### config.mk
export PLATFORM = asap7
export DESIGN_NAME = usr_mem_engine
export DESIGN_NICKNAME = d
export VERILOG_FILES = /design/src/rtl/usr_mem_engine_pkg.sv /design/src/rtl/usr_mem_engine_shift_core.sv /design/src/rtl/usr_mem_engine.sv
export SDC_FILE = /design/constraint.sdc
export NUM_CORES = 1
export LEC_CHECK = 0
export ABC_AREA = 1
export BUFFER_PORTS_ARGS = -buffer_cell BUFx4_ASAP7_75t_R
export CAP_MARGIN = 20
export CELL_PAD_IN_SITES_DETAIL_PLACEMENT = 1
export CELL_PAD_IN_SITES_GLOBAL_PLACEMENT = 1
export CORE_ASPECT_RATIO = 0.9
export CORE_MARGIN = 0.5
export CORE_UTILIZATION = 56
export CORNER = BC
export CTS_BUF_LIST = BUFx2_ASAP7_75t_R BUFx4_ASAP7_75t_R BUFx8_ASAP7_75t_R
export DETAILED_ROUTE_END_ITERATION = 10
export PLACE_DENSITY_LB_ADDON = 0.05
export SLEW_MARGIN = 20
export SYNTH_ARGS = -nofsm -noshare
export SYNTH_HDL_FRONTEND = slang
export SYNTH_HIERARCHICAL = 1
export SYNTH_MINIMUM_KEEP_SIZE = 0
export SYNTH_SLANG_ARGS = --single-unit
### constraint.sdc
# times in ps, capacitances in fF
create_clock -name clk -period 311 [get_ports clk]
set_input_delay 31.1 -clock clk [delete_from_list [all_inputs] [get_ports clk]]
set_output_delay 31.1 -clock clk [all_outputs]
set_load 0.5 [all_outputs]
### src/rtl/usr_mem_engine_pkg.sv
// Shared constants and the shift-mode encoding for usr_mem_engine.
package usr_mem_engine_pkg;

  localparam int unsigned DATAWIDTH = 8;
  localparam int unsigned ADDRWIDTH = 4;
  localparam int unsigned WRITE_LAT = 2;
  localparam int unsigned READ_LAT  = 2;
  localparam int unsigned MODEW     = 3;

  typedef enum logic [MODEW-1:0] {
    HOLD  = 3'd0,
    LOAD  = 3'd1,
    SHR1  = 3'd2,
    SHL1  = 3'd3,
    ROR   = 3'd4,
    ROL   = 3'd5,
    ASR   = 3'd6,
    CLEAR = 3'd7
  } shift_mode_e;

endpackage

### src/rtl/usr_mem_engine_shift_core.sv
// Combinational next-state function of the universal shift register.
module usr_mem_engine_shift_core #(
  parameter int unsigned DATAWIDTH = usr_mem_engine_pkg::DATAWIDTH
) (
  input  logic [DATAWIDTH-1:0]                q,
  input  logic [usr_mem_engine_pkg::MODEW-1:0] s,
  input  logic [DATAWIDTH-1:0]                d,
  input  logic [$clog2(DATAWIDTH)-1:0]        shamt,
  input  logic                                msb_in,
  input  logic                                lsb_in,
  output logic [DATAWIDTH-1:0]                q_next
);
  import usr_mem_engine_pkg::*;

  shift_mode_e mode;

  // Select the next register value; a shift of DATAWIDTH bits yields zero,
  // so shamt == 0 leaves the rotates unchanged.
  always_comb begin
    mode   = shift_mode_e'(s);
    q_next = q;
    case (mode)
      HOLD:    q_next = q;
      LOAD:    q_next = d;
      SHR1:    q_next = {msb_in, q[DATAWIDTH-1:1]};
      SHL1:    q_next = {q[DATAWIDTH-2:0], lsb_in};
      ROR:     q_next = (q >> shamt) | (q << (DATAWIDTH - shamt));
      ROL:     q_next = (q << shamt) | (q >> (DATAWIDTH - shamt));
      ASR:     q_next = $signed(q) >>> shamt;
      CLEAR:   q_next = '0;
      default: q_next = q;
    endcase
  end

endmodule

### src/rtl/usr_mem_engine.sv
// Shift register with a reservation-scheduled, latency-pipelined register file.
module usr_mem_engine #(
  parameter int unsigned DATAWIDTH = usr_mem_engine_pkg::DATAWIDTH,
  parameter int unsigned ADDRWIDTH = usr_mem_engine_pkg::ADDRWIDTH,
  parameter int unsigned WRITE_LAT = usr_mem_engine_pkg::WRITE_LAT,
  parameter int unsigned READ_LAT  = usr_mem_engine_pkg::READ_LAT
) (
  input  logic                                clk,
  input  logic                                reset,
  input  logic [DATAWIDTH-1:0]                D,
  input  logic [usr_mem_engine_pkg::MODEW-1:0] S,
  input  logic [$clog2(DATAWIDTH)-1:0]        SHAMT,
  input  logic                                MSBIn,
  input  logic                                LSBIn,
  input  logic [ADDRWIDTH-1:0]                addr,
  input  logic                                wr_en,
  input  logic                                rd_en,
  output logic                                wr_ack,
  output logic                                rd_ack,
  output logic [DATAWIDTH-1:0]                Q,
  output logic [DATAWIDTH-1:0]                dataout,
  output logic                                DataValid,
  output logic                                mem_wr_en,
  output logic [ADDRWIDTH-1:0]                mem_addr,
  output logic [DATAWIDTH-1:0]                mem_data
);
  import usr_mem_engine_pkg::*;

  localparam int unsigned DEPTH  = 2 ** ADDRWIDTH;
  localparam int unsigned RESV_L = (WRITE_LAT > READ_LAT) ? WRITE_LAT : READ_LAT;
  localparam int unsigned RESV_W = RESV_L + 1;

  logic [DATAWIDTH-1:0] q_q, q_next;
  logic [RESV_W-1:0]    resv_q, resv_d;
  logic [WRITE_LAT-1:0] wv_q, wv_d;
  logic [WRITE_LAT:0]   wv_all;
  logic [ADDRWIDTH-1:0] wa_q [WRITE_LAT];
  logic [ADDRWIDTH-1:0] wa_d [WRITE_LAT];
  logic [DATAWIDTH-1:0] wd_q [WRITE_LAT];
  logic [DATAWIDTH-1:0] wd_d [WRITE_LAT];
  logic [READ_LAT-1:0]  rv_q, rv_d;
  logic [READ_LAT:0]    rv_all;
  logic                 rd_slot_v;
  logic [ADDRWIDTH-1:0] rd_slot_addr;
  logic [DATAWIDTH-1:0] mem_q [DEPTH];
  logic [DATAWIDTH-1:0] mem_d [DEPTH];
  logic [ADDRWIDTH-1:0] mem_addr_q, mem_addr_d;
  logic [DATAWIDTH-1:0] mem_data_q, mem_data_d;
  logic [DATAWIDTH-1:0] dataout_q, dataout_d;

  usr_mem_engine_shift_core #(
    .DATAWIDTH(DATAWIDTH)
  ) u_shift_core (
    .q      (q_q),
    .s      (S),
    .d      (D),
    .shamt  (SHAMT),
    .msb_in (MSBIn),
    .lsb_in (LSBIn),
    .q_next (q_next)
  );

  // Reservation scheduler: bit k marks the port busy k cycles from now.
  // New claims are merged before the shift so they land one lower next cycle.
  always_comb begin
    wr_ack = wr_en & ~resv_q[WRITE_LAT];
    rd_ack = rd_en & ~resv_q[READ_LAT-1] & ~(wr_ack & (WRITE_LAT == READ_LAT - 1));
    resv_d = (resv_q
              | ({RESV_W{wr_ack}} & (RESV_W'(1) << WRITE_LAT))
              | ({RESV_W{rd_ack}} & (RESV_W'(1) << (READ_LAT - 1)))) >> 1;
  end

  // Write pipeline: stage k is the request accepted k+1 cycles ago.
  always_comb begin
    wv_all    = {wv_q, wr_ack};
    wv_d      = wv_all[WRITE_LAT-1:0];
    mem_wr_en = wv_all[WRITE_LAT];
    wa_d[0]   = addr;
    wd_d[0]   = q_next;
    for (int unsigned i = 1; i < WRITE_LAT; i++) begin
      wa_d[i] = wa_q[i-1];
      wd_d[i] = wd_q[i-1];
    end
  end

  // Read valid chain: index 0 is this cycle's accept, so READ_LAT-1 is the
  // port slot and READ_LAT is the DataValid cycle.
  always_comb begin
    rv_all    = {rv_q, rd_ack};
    rv_d      = rv_all[READ_LAT-1:0];
    rd_slot_v = rv_all[READ_LAT-1];
    DataValid = rv_all[READ_LAT];
  end

  if (READ_LAT == 1) begin : g_rd_direct
    // Read slot coincides with the request cycle.
    always_comb rd_slot_addr = addr;
  end else begin : g_rd_pipe
    logic [ADDRWIDTH-1:0] ra_q [READ_LAT-1];
    logic [ADDRWIDTH-1:0] ra_d [READ_LAT-1];

    // Delay the read address to its port slot.
    always_comb begin
      ra_d[0] = addr;
      for (int unsigned i = 1; i < READ_LAT - 1; i++) ra_d[i] = ra_q[i-1];
      rd_slot_addr = ra_q[READ_LAT-2];
    end

    // Read address pipeline registers.
    always_ff @(posedge clk or negedge reset) begin
      if (!reset) begin
        for (int unsigned i = 0; i < READ_LAT - 1; i++) ra_q[i] <= '0;
      end else begin
        ra_q <= ra_d;
      end
    end
  end

  // Single memory port: commit a write or perform the slotted read.
  always_comb begin
    mem_d      = mem_q;
    mem_addr_d = mem_addr_q;
    mem_data_d = mem_data_q;
    dataout_d  = dataout_q;
    if (mem_wr_en) begin
      mem_addr_d                 = wa_q[WRITE_LAT-1];
      mem_data_d                 = wd_q[WRITE_LAT-1];
      mem_d[wa_q[WRITE_LAT-1]]   = wd_q[WRITE_LAT-1];
    end else if (rd_slot_v) begin
      mem_addr_d = rd_slot_addr;
      dataout_d  = mem_q[rd_slot_addr];
    end
  end

  // Output drive.
  always_comb begin
    Q        = q_q;
    dataout  = dataout_q;
    mem_addr = mem_addr_d;
    mem_data = mem_data_d;
  end

  // State registers; reset drops every in-flight request and clears the array.
  always_ff @(posedge clk or negedge reset) begin
    if (!reset) begin
      q_q        <= '0;
      resv_q     <= '0;
      wv_q       <= '0;
      rv_q       <= '0;
      mem_addr_q <= '0;
      mem_data_q <= '0;
      dataout_q  <= '0;
      for (int unsigned i = 0; i < WRITE_LAT; i++) begin
        wa_q[i] <= '0;
        wd_q[i] <= '0;
      end
      for (int unsigned i = 0; i < DEPTH; i++) mem_q[i] <= '0;
    end else begin
      q_q        <= q_next;
      resv_q     <= resv_d;
      wv_q       <= wv_d;
      rv_q       <= rv_d;
      wa_q       <= wa_d;
      wd_q       <= wd_d;
      mem_addr_q <= mem_addr_d;
      mem_data_q <= mem_data_d;
      dataout_q  <= dataout_d;
      mem_q      <= mem_d;
    end
  end

endmodule

Yosys cells after proc, flatten, opt, wreduce, memory -nomap -nowiden
Index checks and enable logic that the tools add are counted.
{"block": "totals", "input_bits": 24, "reg_bits": 178, "output_inout_bits": 32, "word_cells": 64}
{"block": "op_classes", "n_bitwise": 9, "muxes": 10, "n_addsub": 1, "reduce_logical": 3, "n_eq_ne": 7, "order_cmp": 3, "shift": 5}
{"operator": "$bwmux W128", "n": 1}
{"operator": "$pmux W8 S7", "n": 1}
{"operator": "$bmux W8 S4", "n": 1}
{"operator": "$demux W8 S4", "n": 1}
{"operator": "$mux W8", "n": 4}
{"operator": "$shl A8 B32 Y8", "n": 1}
{"operator": "$shr A8 B32 Y8", "n": 1}
{"operator": "$or A8 B8 Y8", "n": 2}
{"operator": "$eq A3 B3 Y1 const B", "n": 4}
{"operator": "$ge A5 B5 Y1 const B", "n": 2}
{"operator": "$not A4 Y5", "n": 2}
{"operator": "$mux W4", "n": 2}
{"operator": "$shl A8 B3 Y8", "n": 1}
{"operator": "$shr A8 B3 Y8", "n": 1}
{"operator": "$sshr A8 B3 Y8", "n": 1}
{"operator": "$eq A3 B2 Y1 const B", "n": 2}
{"operator": "$lt A5 B1 Y1 const B", "n": 1}
{"operator": "$sub A4 B3 Y5 const A", "n": 1}
{"operator": "$eq A3 B1 Y1 const B", "n": 1}
{"operator": "$logic_not A3 Y1", "n": 1}
{"operator": "$or A2 B3 Y3", "n": 1}
{"operator": "$or A3 B2 Y3", "n": 1}
{"operator": "$not A1 Y1", "n": 2}
{"operator": "$reduce_and A2 Y1", "n": 1}
{"operator": "2 further kinds", "n": 2}

Longest topological paths before layout
Gate-level depths: netlist (run 1).
{"block": "logic_depth", "depth_word": 6, "depth_mapped": 10, "depth_no_buf": 9}

Cells and area by module
Netlist (run 1), hierarchy kept.
{"mod": "usr_mem_engine", "cells_each": 904, "seq_area_each_um2": 66.718, "area_each_um2": 133.349, "n_inst": 1}
{"mod": "usr_mem_engine_shift_core", "cells_each": 271, "seq_area_each_um2": 0.000, "area_each_um2": 27.629, "n_inst": 1}

Worst setup path after synthesis (run 1)
No wires, ideal clock.
{"block": "synth_path", "kind": "flip-flop to flip-flop", "start": "reg wd_d[2] (netlist name)", "end": "reg wd_q, in the netlist wd_d[4]", "required_time_ps": 295.9, "t_arrival_ps": 161.1, "n_path_buf": 0, "period_less_slack_ps": 176.3, "setup_ps": 15.1, "path_stages_with_launch": 10, "setup_slack_ps": 134.7, "cell_sequence": "DFFASRHQNx1 INVx1 INVx1 NOR2x2 NOR2x2 NAND2x1 OAI21x1 OAI21x1 OAI21x1 AOI21x1"}
{"element": "to (signal assigned)", "line": "usr_mem_engine.sv:164", "text": "wd_q <= wd_d;"}
{"element": "to (decl)", "line": "usr_mem_engine.sv:39", "text": "logic [DATAWIDTH-1:0] wd_q [WRITE_LAT];"}

==> results of run 1 <==
-- synth_stat cells, types with 7 or more instances --
library cell and number:
BUFx3_ASAP7_75t_R 19, INVx2_ASAP7_75t_R 7, AO21x2_ASAP7_75t_R 12, OAI21x1_ASAP7_75t_R 70
NAND2x2_ASAP7_75t_R 19, AND3x1_ASAP7_75t_R 10, DFFASRHQNx1_ASAP7_75t_R 176, INVx1_ASAP7_75t_R 134
BUFx6f_ASAP7_75t_R 25, AND2x4_ASAP7_75t_R 7, BUFx2_ASAP7_75t_R 28, AO21x1_ASAP7_75t_R 108
NOR2x2_ASAP7_75t_R 20, NAND2x1_ASAP7_75t_R 168, OA21x2_ASAP7_75t_R 62, AOI21x1_ASAP7_75t_R 103
NOR2x1_ASAP7_75t_R 151, AND2x2_ASAP7_75t_R 7, AOI211x1_ASAP7_75t_R 16
-- kinds of logic (layout without fill, tap and decap cells) --
family,count (synthesis),after routing,synth area share
AOI/OAI and AO/OA,373,373,0.250
buffers and inverters,225,274,0.0944
and+or+nand+nor,398,398,0.239
xor gates and xnor gates,2,2,0.00208
DFF,176,176,0.414
other,1,176,0.000272
-- sequential cells by signal, summed over array words and instances (netlist names) --
name        count
mem_q         128
dataout         8
mem_data_q      8
wd_d            8
wd_q            8
mem_addr_q      4
wa_d            4
wa_q            4
rv_q            2
wv_q            2
-- where the power goes --
part           leakage (nW)  switching (mW)  internal [mW]  total [mW]
Combinational          58.5           0.509          0.361       0.870
Clock                  4.01           0.380          0.298       0.679
Sequential             19.8          0.0968          0.938        1.03
Total                  82.3           0.986           1.60        2.58
-- critical path: stages (launching register included) --
cell                     delay, ps
DFFASRHQNx1_ASAP7_75t_R         58
BUFx24_ASAP7_75t_R              32
AO21x1_ASAP7_75t_R              43
OAI21x1_ASAP7_75t_R              8
BUFx4_ASAP7_75t_R               22
-- layer usage --
| metal | vias to the layer above | track usage | routed length (µm) |
|---|---|---|---|
| M5 | 0 | 0.0215 | 51 |
| M1 | 3969 | - | - |
| M2 | 6376 | 0.348 | 1380 |
| M3 | 618 | 0.297 | 1840 |
| M6 | 0 | 0 | 0 |
| M7 | - | 0 | 0 |
| M4 | 64 | 0.0292 | 348 |
-- how the worst max path moves through the flow --
stage | end | slack, ps | cells after the start
6_report | mem_addr[0] | -0.9 | 4
3_5_place_dp | wd_d[3] | 77 | 8
3_3_place_gp | wd_d[3] | 80 | 8
5_1_grt | mem_addr[0] | 7 | 4
4_1_cts | mem_addr[0] | 46 | 4
2_1_floorplan | wd_d[4] | 135 | 9
-- cell type report --
class | count | area, µm² | area share
Tap cell | 118 | 3.44 | 0.0192
Clock buffer | 18 | 3.08 | 0.0172
Timing Repair Buffer | 96 | 9.26 | 0.0517
Clock inverter | 14 | 3.27 | 0.0182
Inverter | 146 | 6.74 | 0.0376
Sequential cell | 176 | 66.7 | 0.372
Tie cell | 176 | 7.70 | 0.0430
Multi-Input combinational cell | 773 | 79.0 | 0.441
-- what timing repair did --
item | in CTS | in global routing
resized for setup | 0 | 0
hold endpoints to repair | 35 | 2
hold buffers | 22 | 2
==> results.txt, run 1 <==
For hold timing, the worst endpoint is wv_q[0]. The largest voltage drop on the vdd net came out at 4.54 mV. The average footprint of a synthesized cell works out to 0.137 µm². The worst path in the final design needs a cycle of 312 ps, including I/O delays and setup. Classification of the worst-slack hold path: in2reg.

The tools report the final max-slew violation count as 0. The setup path with the least slack is of type reg2out. The tools report the setup-violating endpoint count in the final report as 1.

The worst hold path was traced through 4 stages. Prior to clock tree synthesis, the placed netlist has a worst setup slack of 76.6 ps. The run finished, with violations left. Hold is met by 8.12 ps. The pin slew with the least headroom to its limit was 224 ps; the antenna cell count was 0. Ranked by total cell area, the synthesized netlist is headed by DFFASRHQNx1_ASAP7_75t_R (41%), NAND2x1_ASAP7_75t_R (9.1%), NOR2x1_ASAP7_75t_R (8.2%). The later pin in the worst-skew pair is clocked with a latency of 63 ps. The biggest area contributor in the post-synthesis netlist is DFFASRHQNx1_ASAP7_75t_R. The tools report the fmax as 3210 MHz. The register bit count reported by yosys came out at 176.

Detailed-placement wirelength estimate: 2.48 mm. After detailed placement, the design holds a cell count of 1461. Setup slack on the worst reg-to-reg path comes out at 43 ps. For the detailed-route wire length, the log shows 3.62 mm. Starting utilization of the core area: 0.567. Dividing the detail-routed via count by the number of cells gives 7.27.

The tools report the proportion of synthesized chip area in sequential cells as 0.414. The share of the synthesized area in the top cell type came out at 0.414. The tool flagged a number of max-cap violations equal to 0. The tools report the overall routing resource usage as 0.142. The tree is rooted in a BUFx4_ASAP7_75t_R. The final worst slack is -0.875 ps, and the die boundary width is 18.9 µm. The number of cells on the worst reg-to-reg path is 7. The number of CTS-inserted buffers was 17; the final setup skew was 5.80 ps.

For the count of warnings emitted by yosys, the log shows 33. The number of distinct library cells after synthesis is 35, and the floorplan die area is 322 µm². The number of buffers on the longest clock path is 2.

The most used flip-flop cell after synthesis is DFFASRHQNx1_ASAP7_75t_R. For this run the aggregate overflow at the end of global routing stands at 0. Leaving out fill and tap cells, the most frequent cells in the layout are DFFASRHQNx1_ASAP7_75t_R (176), TIEHIx1_ASAP7_75t_R (176), NAND2x1_ASAP7_75t_R (168).

The critical path starts at wa_d[0]. After clock tree synthesis, the setup repair step added 0 buffers. Summed over all cells, the static leakage comes to 82.3 nW. The cell count after synthesis came out at 1175. The finished layout holds 1517 standard cells, fillers aside. Setup repair after global routing left no endpoint under its margin. The power per standard cell area is 14400 nW/µm². In the routed design, unresolved DRC markers number 0. The run gives 0.301 as the worst slew slack as a fraction of its limit. Kind of end point of the critical path: an output port. At the end of the flow, the number of nets in the layout was 1410. The post-detailed-route count of antenna-violating nets is 0, and the pin count of the biggest net entering global routing is 95. After layout, the design draws a total of 2.58 mW. The share of cells above drive strength 1 works out to 0.197. Along the worst path, the maximum fanout reaches 94. The detailed router placed 11000 vias in this run.

The die extent in y is 17.1 µm. In the final timing run, aggregate negative setup slack is -0.875 ps. The final standard cell utilization of the core was 0.631. After floorplanning, the core was sized to cover 284 µm². After clock tree synthesis, the clock-pin slew on the worst setup and hold paths is 19 ps. After filler insertion, the fill cell instance count of the layout stands at 2173. From synthesis to final layout, the design area changed by 11.3%. The first global-routing pass estimated 5.66 mm of wire. The worst setup path is launched from a flip-flop. For the number of core rows, the log shows 59. The final reports fail on setup timing.

The hold violation total from the final report was 0; the final estimated routing congestion in global placement was 0.582. For this run, the detailed router's first-pass iteration total came to 5. In this run the critical register-to-register path is launched from wa_d[0].

TritonCTS built the clock tree. The endpoint of the worst register-to-register path was dataout[2]. The data arrival at the endpoint of the critical path is 281 ps, and the cell area reported after detailed placement is 171 µm². The tools report the data required time at the worst endpoint as 280 ps.

After detailed routing, the average wire length per cell comes to 2.39 µm. The run gives 179 µm² as the final instance area. For the via count of the first global-routing pass, the log shows 10300. In this run the count of I/O pins placed on the die edge is 56. Proportion of register bits with asynchronous set or reset after synthesis: 1.00. The worst hold path begins at wr_en.

The H-tree was split into 4 levels. After synthesis the cells add up to 161 µm². The logs give 176 for the number of clock sinks and 221 for the number of DRC markers in iteration 0. The count of buffers added on input and output ports is 55.

The period utilization was 1.00.
Power figures use the tool's default switching activity.
==> run 2, diff against run 1 <==
ABC_AREA = unset   (was 1)
==> run 2 against run 1 <==
The flow now finishes without violations; fmax grew 13%; cell area down 9.2%; clock power down 6.3%; worst hold slack better by 0.089 ps; sequential power increased by 14%.
==> results.txt, run 2 <==
The run gives 0.453 (+0.0387) as the proportion of synthesized chip area in sequential cells. The number of fillers in the final layout is 1912 (-12%), and the shortest clock period the worst path allows after layout is 275 ps (-36.8 ps). The min-delay analysis places its worst path in the category in2async.

The overall routing resource usage came out at 0.145 (+0.00260). The worst setup slack for register-to-register paths was 36 ps (-7 ps); the data arrival at the endpoint of the critical path was 328 ps (+48 ps). The number of detailed-routing iterations run before antenna repair is 4 (-1), and the max-capacitance violation count is 0 (unchanged). Routed wirelength normalized by instance count: 2.54 µm (+6.5%). The worst setup path is captured at a flip-flop.

Cell repeated most along the worst path: OA211x2_ASAP7_75t_R. In the layout the commonest cells are NAND2x1_ASAP7_75t_R (220), DFFASRHQNx1_ASAP7_75t_R (176), TIEHIx1_ASAP7_75t_R (176). The power per standard cell area is 16000 nW/µm² (+11%), and the die boundary width is 18.1 µm (-4.1%). The logs give 296 µm² (-8.1%) for the floorplan die area and 10600 (-4.0%) for the count of vias placed by the detailed router.

For the number of nets in the layout, the log shows 1256 (-11%). After synthesis, the cell types taking the most area are DFFASRHQNx1_ASAP7_75t_R (45%), NAND2x1_ASAP7_75t_R (13%), OA21x2_ASAP7_75t_R (10%). The number of buffers on the longest clock path was 2 (unchanged). The tools report the worst slew slack as a fraction of its limit as 0.326 (+0.0253). The largest voltage drop on the vdd net is 5.64 mV (+24%).

For this run, the leading register cell type out of synthesis is DFFASRHQNx1_ASAP7_75t_R. For the cell area after synthesis, the log shows 147 µm² (-8.5%). The endpoint of the worst register-to-register path was dataout[1]. Category of the worst setup path launch point: a flip-flop.

The final instance area was 163 µm² (-9.2%). The tools report the final estimated routing congestion in global placement as 0.602 (+3.5%). The post-CTS clock slew at the launch and capture registers of the worst setup and hold paths is 16 ps (-3 ps), and the pin count of the biggest net entering global routing is 68 (-28%). The floorplan core area is 257 µm² (-9.4%), and the number of DRC markers in iteration 0 is 269 (+22%). By count the netlist is led by NAND2x1_ASAP7_75t_R (220), DFFASRHQNx1_ASAP7_75t_R (176), OA21x2_ASAP7_75t_R (150). The hold violation total from the final report came out at 0 (unchanged). The share of cells above drive strength 1 came out at 0.346 (+0.149).

The die extent in y was 16.4 µm (-4.1%). The tools report the critical register-to-register path startpoint as wa_d[1]. The average footprint of a synthesized cell works out to 0.141 µm² (+2.7%). Number of CTS-inserted buffers: 17 (unchanged). The count of warnings emitted by yosys was 33 (unchanged). The most common cell in the synthesized netlist is NAND2x1_ASAP7_75t_R. The count of buffers from port buffering is 55 (unchanged), and the clock latency on the worst-skew pair is 62 ps (about the same).

The run finished with clean final reports. The number of flip-flops under the largest register name works out to 128 (unchanged). The tools report the first-pass GRT wire length as 5.30 mm (-6.3%). Maximum fanout encountered on the critical timing path: 67 (-29%). The number of cells produced by synthesis is 1046 (-11%). The depth of the CTS H-tree was 4 (unchanged).

For the detailed-route wire length, the log shows 3.45 mm (-4.7%). The antenna cell count was 0 (unchanged); the longest individual stage delay on the worst path was 61 ps (+3 ps). The starting utilization of the core area came out at 0.572 (+0.00537).

The vias per cell is 7.80 (+7.3%). Post-detailed-route count of antenna-violating nets: 0 (unchanged). TritonCTS built the clock tree. The tools report the setup-violating endpoint count in the final report as 0 (-1).

The tools report the number of clock sinks as 176 (unchanged). The number of primary I/O pins came out at 56 (unchanged). The fmax was 3640 MHz (+13%); the pin slew with the least headroom to its limit was 216 ps (-8.10 ps). The number of DRC violations after detailed routing was 0 (unchanged).

The clock root buffer was BUFx4_ASAP7_75t_R. Post-synthesis cell type with the largest combined area: DFFASRHQNx1_ASAP7_75t_R. The cell leakage power was 80.2 nW (-2.5%). Final setup skew: 6.48 ps (+0.681 ps).

The most flop-heavy register was mem_q. Cell area reported after detailed placement: 156 µm² (-8.6%). Proportion of register bits with asynchronous set or reset after synthesis: 1.00 (unchanged). Walking the worst path, the cells encountered are BUFx6f -> OA211x2 -> OR4x1 -> OA211x2. The slowest cell on the critical path was DFFASRHQNx1_ASAP7_75t_R. Compared with the post-synthesis result, the final layout area differs by 10.5%. Most frequent standard cell in the layout excluding fill and tap cells: NAND2x1_ASAP7_75t_R. The logs give 0 ps (+0.875 ps) for the post-route setup TNS and 0 (unchanged) for the final max-slew violation count. The detailed-placement wirelength estimate was 2.36 mm (-5.1%). The number of core rows came out at 56 (-5.1%).

The register bit count reported by yosys came out at 176 (unchanged). The tools report the number of distinct library cells after synthesis as 41 (+17%). The tools report the data required time at the worst endpoint as 364 ps (+84 ps). The run gives 9587 (-6.9%) as the via count of the first global-routing pass. The remaining global-route overflow came out at 0 (unchanged).

Setup repair after global routing left no endpoint under its margin. The critical path is of the reg2reg type. The share of the synthesized area in the top cell type works out to 0.453 (+0.0387). The period utilization works out to 0.884 (-0.118).

The worst reg-to-reg path cell count came out at 4 (-3).
==> run 2: cell type report <==
type	count	area [µm²]	share of cell area
tie cells	176	7.70	0.0473
repair buffers	85	8.06	0.0495
clock buffers	19	3.15	0.0193
well taps	112	3.27	0.0201
inverters	102	4.62	0.0284
flip-flops and latches	176	66.7	0.410
clock inverters	13	1.69	0.0104
multi-input cells	674	67.5	0.415
==> run 2: worst max path at each step <==
stage,start,to,slack (ps)
after CTS,wv_q[1],mem_data[3],41
after detailed placement,wv_q[1],mem_q[67],67
final,wa_d[1],dataout[1],36
after global routing,wv_q[1],mem_data[2],30
after global placement,wv_q[1],mem_q[69],70
after floorplan,wa_q[1],mem_q[85],127
==> run 2: worst max-delay path, delay by kind of cell (launching register included) <==
kind | cells | cell delay, ps
flip-flops | 1 | 61
AND/OR/NAND/NOR | 1 | 27
AO/OA/AOI/OAI | 2 | 84
buffers and inverters | 1 | 28
==> run 2: stage by stage <==
| step | std cells | setup slack (ps) | hold WS (ps) | utilization | power (mW) |
|---|---|---|---|---|---|
| global route | 1357 | 30.2 | 4.60 | 0.633 | 2.68 |
| floorplan | 1221 | 127 | 14.2 | - | 1.83 |
| global placement | 1305 | 70.4 | 34.1 | 0.608 | 1.96 |
| detailed placement | 1305 | 66.8 | 34.5 | 0.608 | 1.97 |
| finish | 1357 | 36.0 | 8.21 | 0.633 | 2.61 |
| CTS | 1356 | 40.8 | 0.0503 | 0.633 | 2.61 |
==> run 2: per-layer routing <==
| metal | global-route usage | up-vias | routed length (µm) |
|---|---|---|---|
| M1 | - | 3749 | - |
| M2 | 0.366 | 6028 | 1240 |
| M7 | 0 | - | 0 |
| M6 | 0 | 0 | 0 |
| M5 | 0.0285 | 0 | 71 |
| M3 | 0.292 | 734 | 1720 |
| M4 | 0.0283 | 73 | 409 |
==> run 2: what timing repair did <==
item / CTS / global route
resized for setup: 0 / 0
hold endpoints to repair: 46 / 3
setup buffers: 0 / 0
hold buffers: 19 / 1
==> run 2: cell families after synthesis <==
group | Yosys count | share of synthesized area
other | 1 | 0.000297
DFF | 176 | 0.453
xor gates and xnor gates | 3 | 0.00327
buffers and inverters | 195 | 0.0877
AOI/OAI and AO/OA | 327 | 0.247
and+or+nand+nor | 344 | 0.209
==> run 2: power breakdown <==
group	switching, mW	internal, mW	total [mW]
clock	0.346	0.290	0.636
combinational	0.370	0.428	0.798
sequential	0.147	1.02	1.17
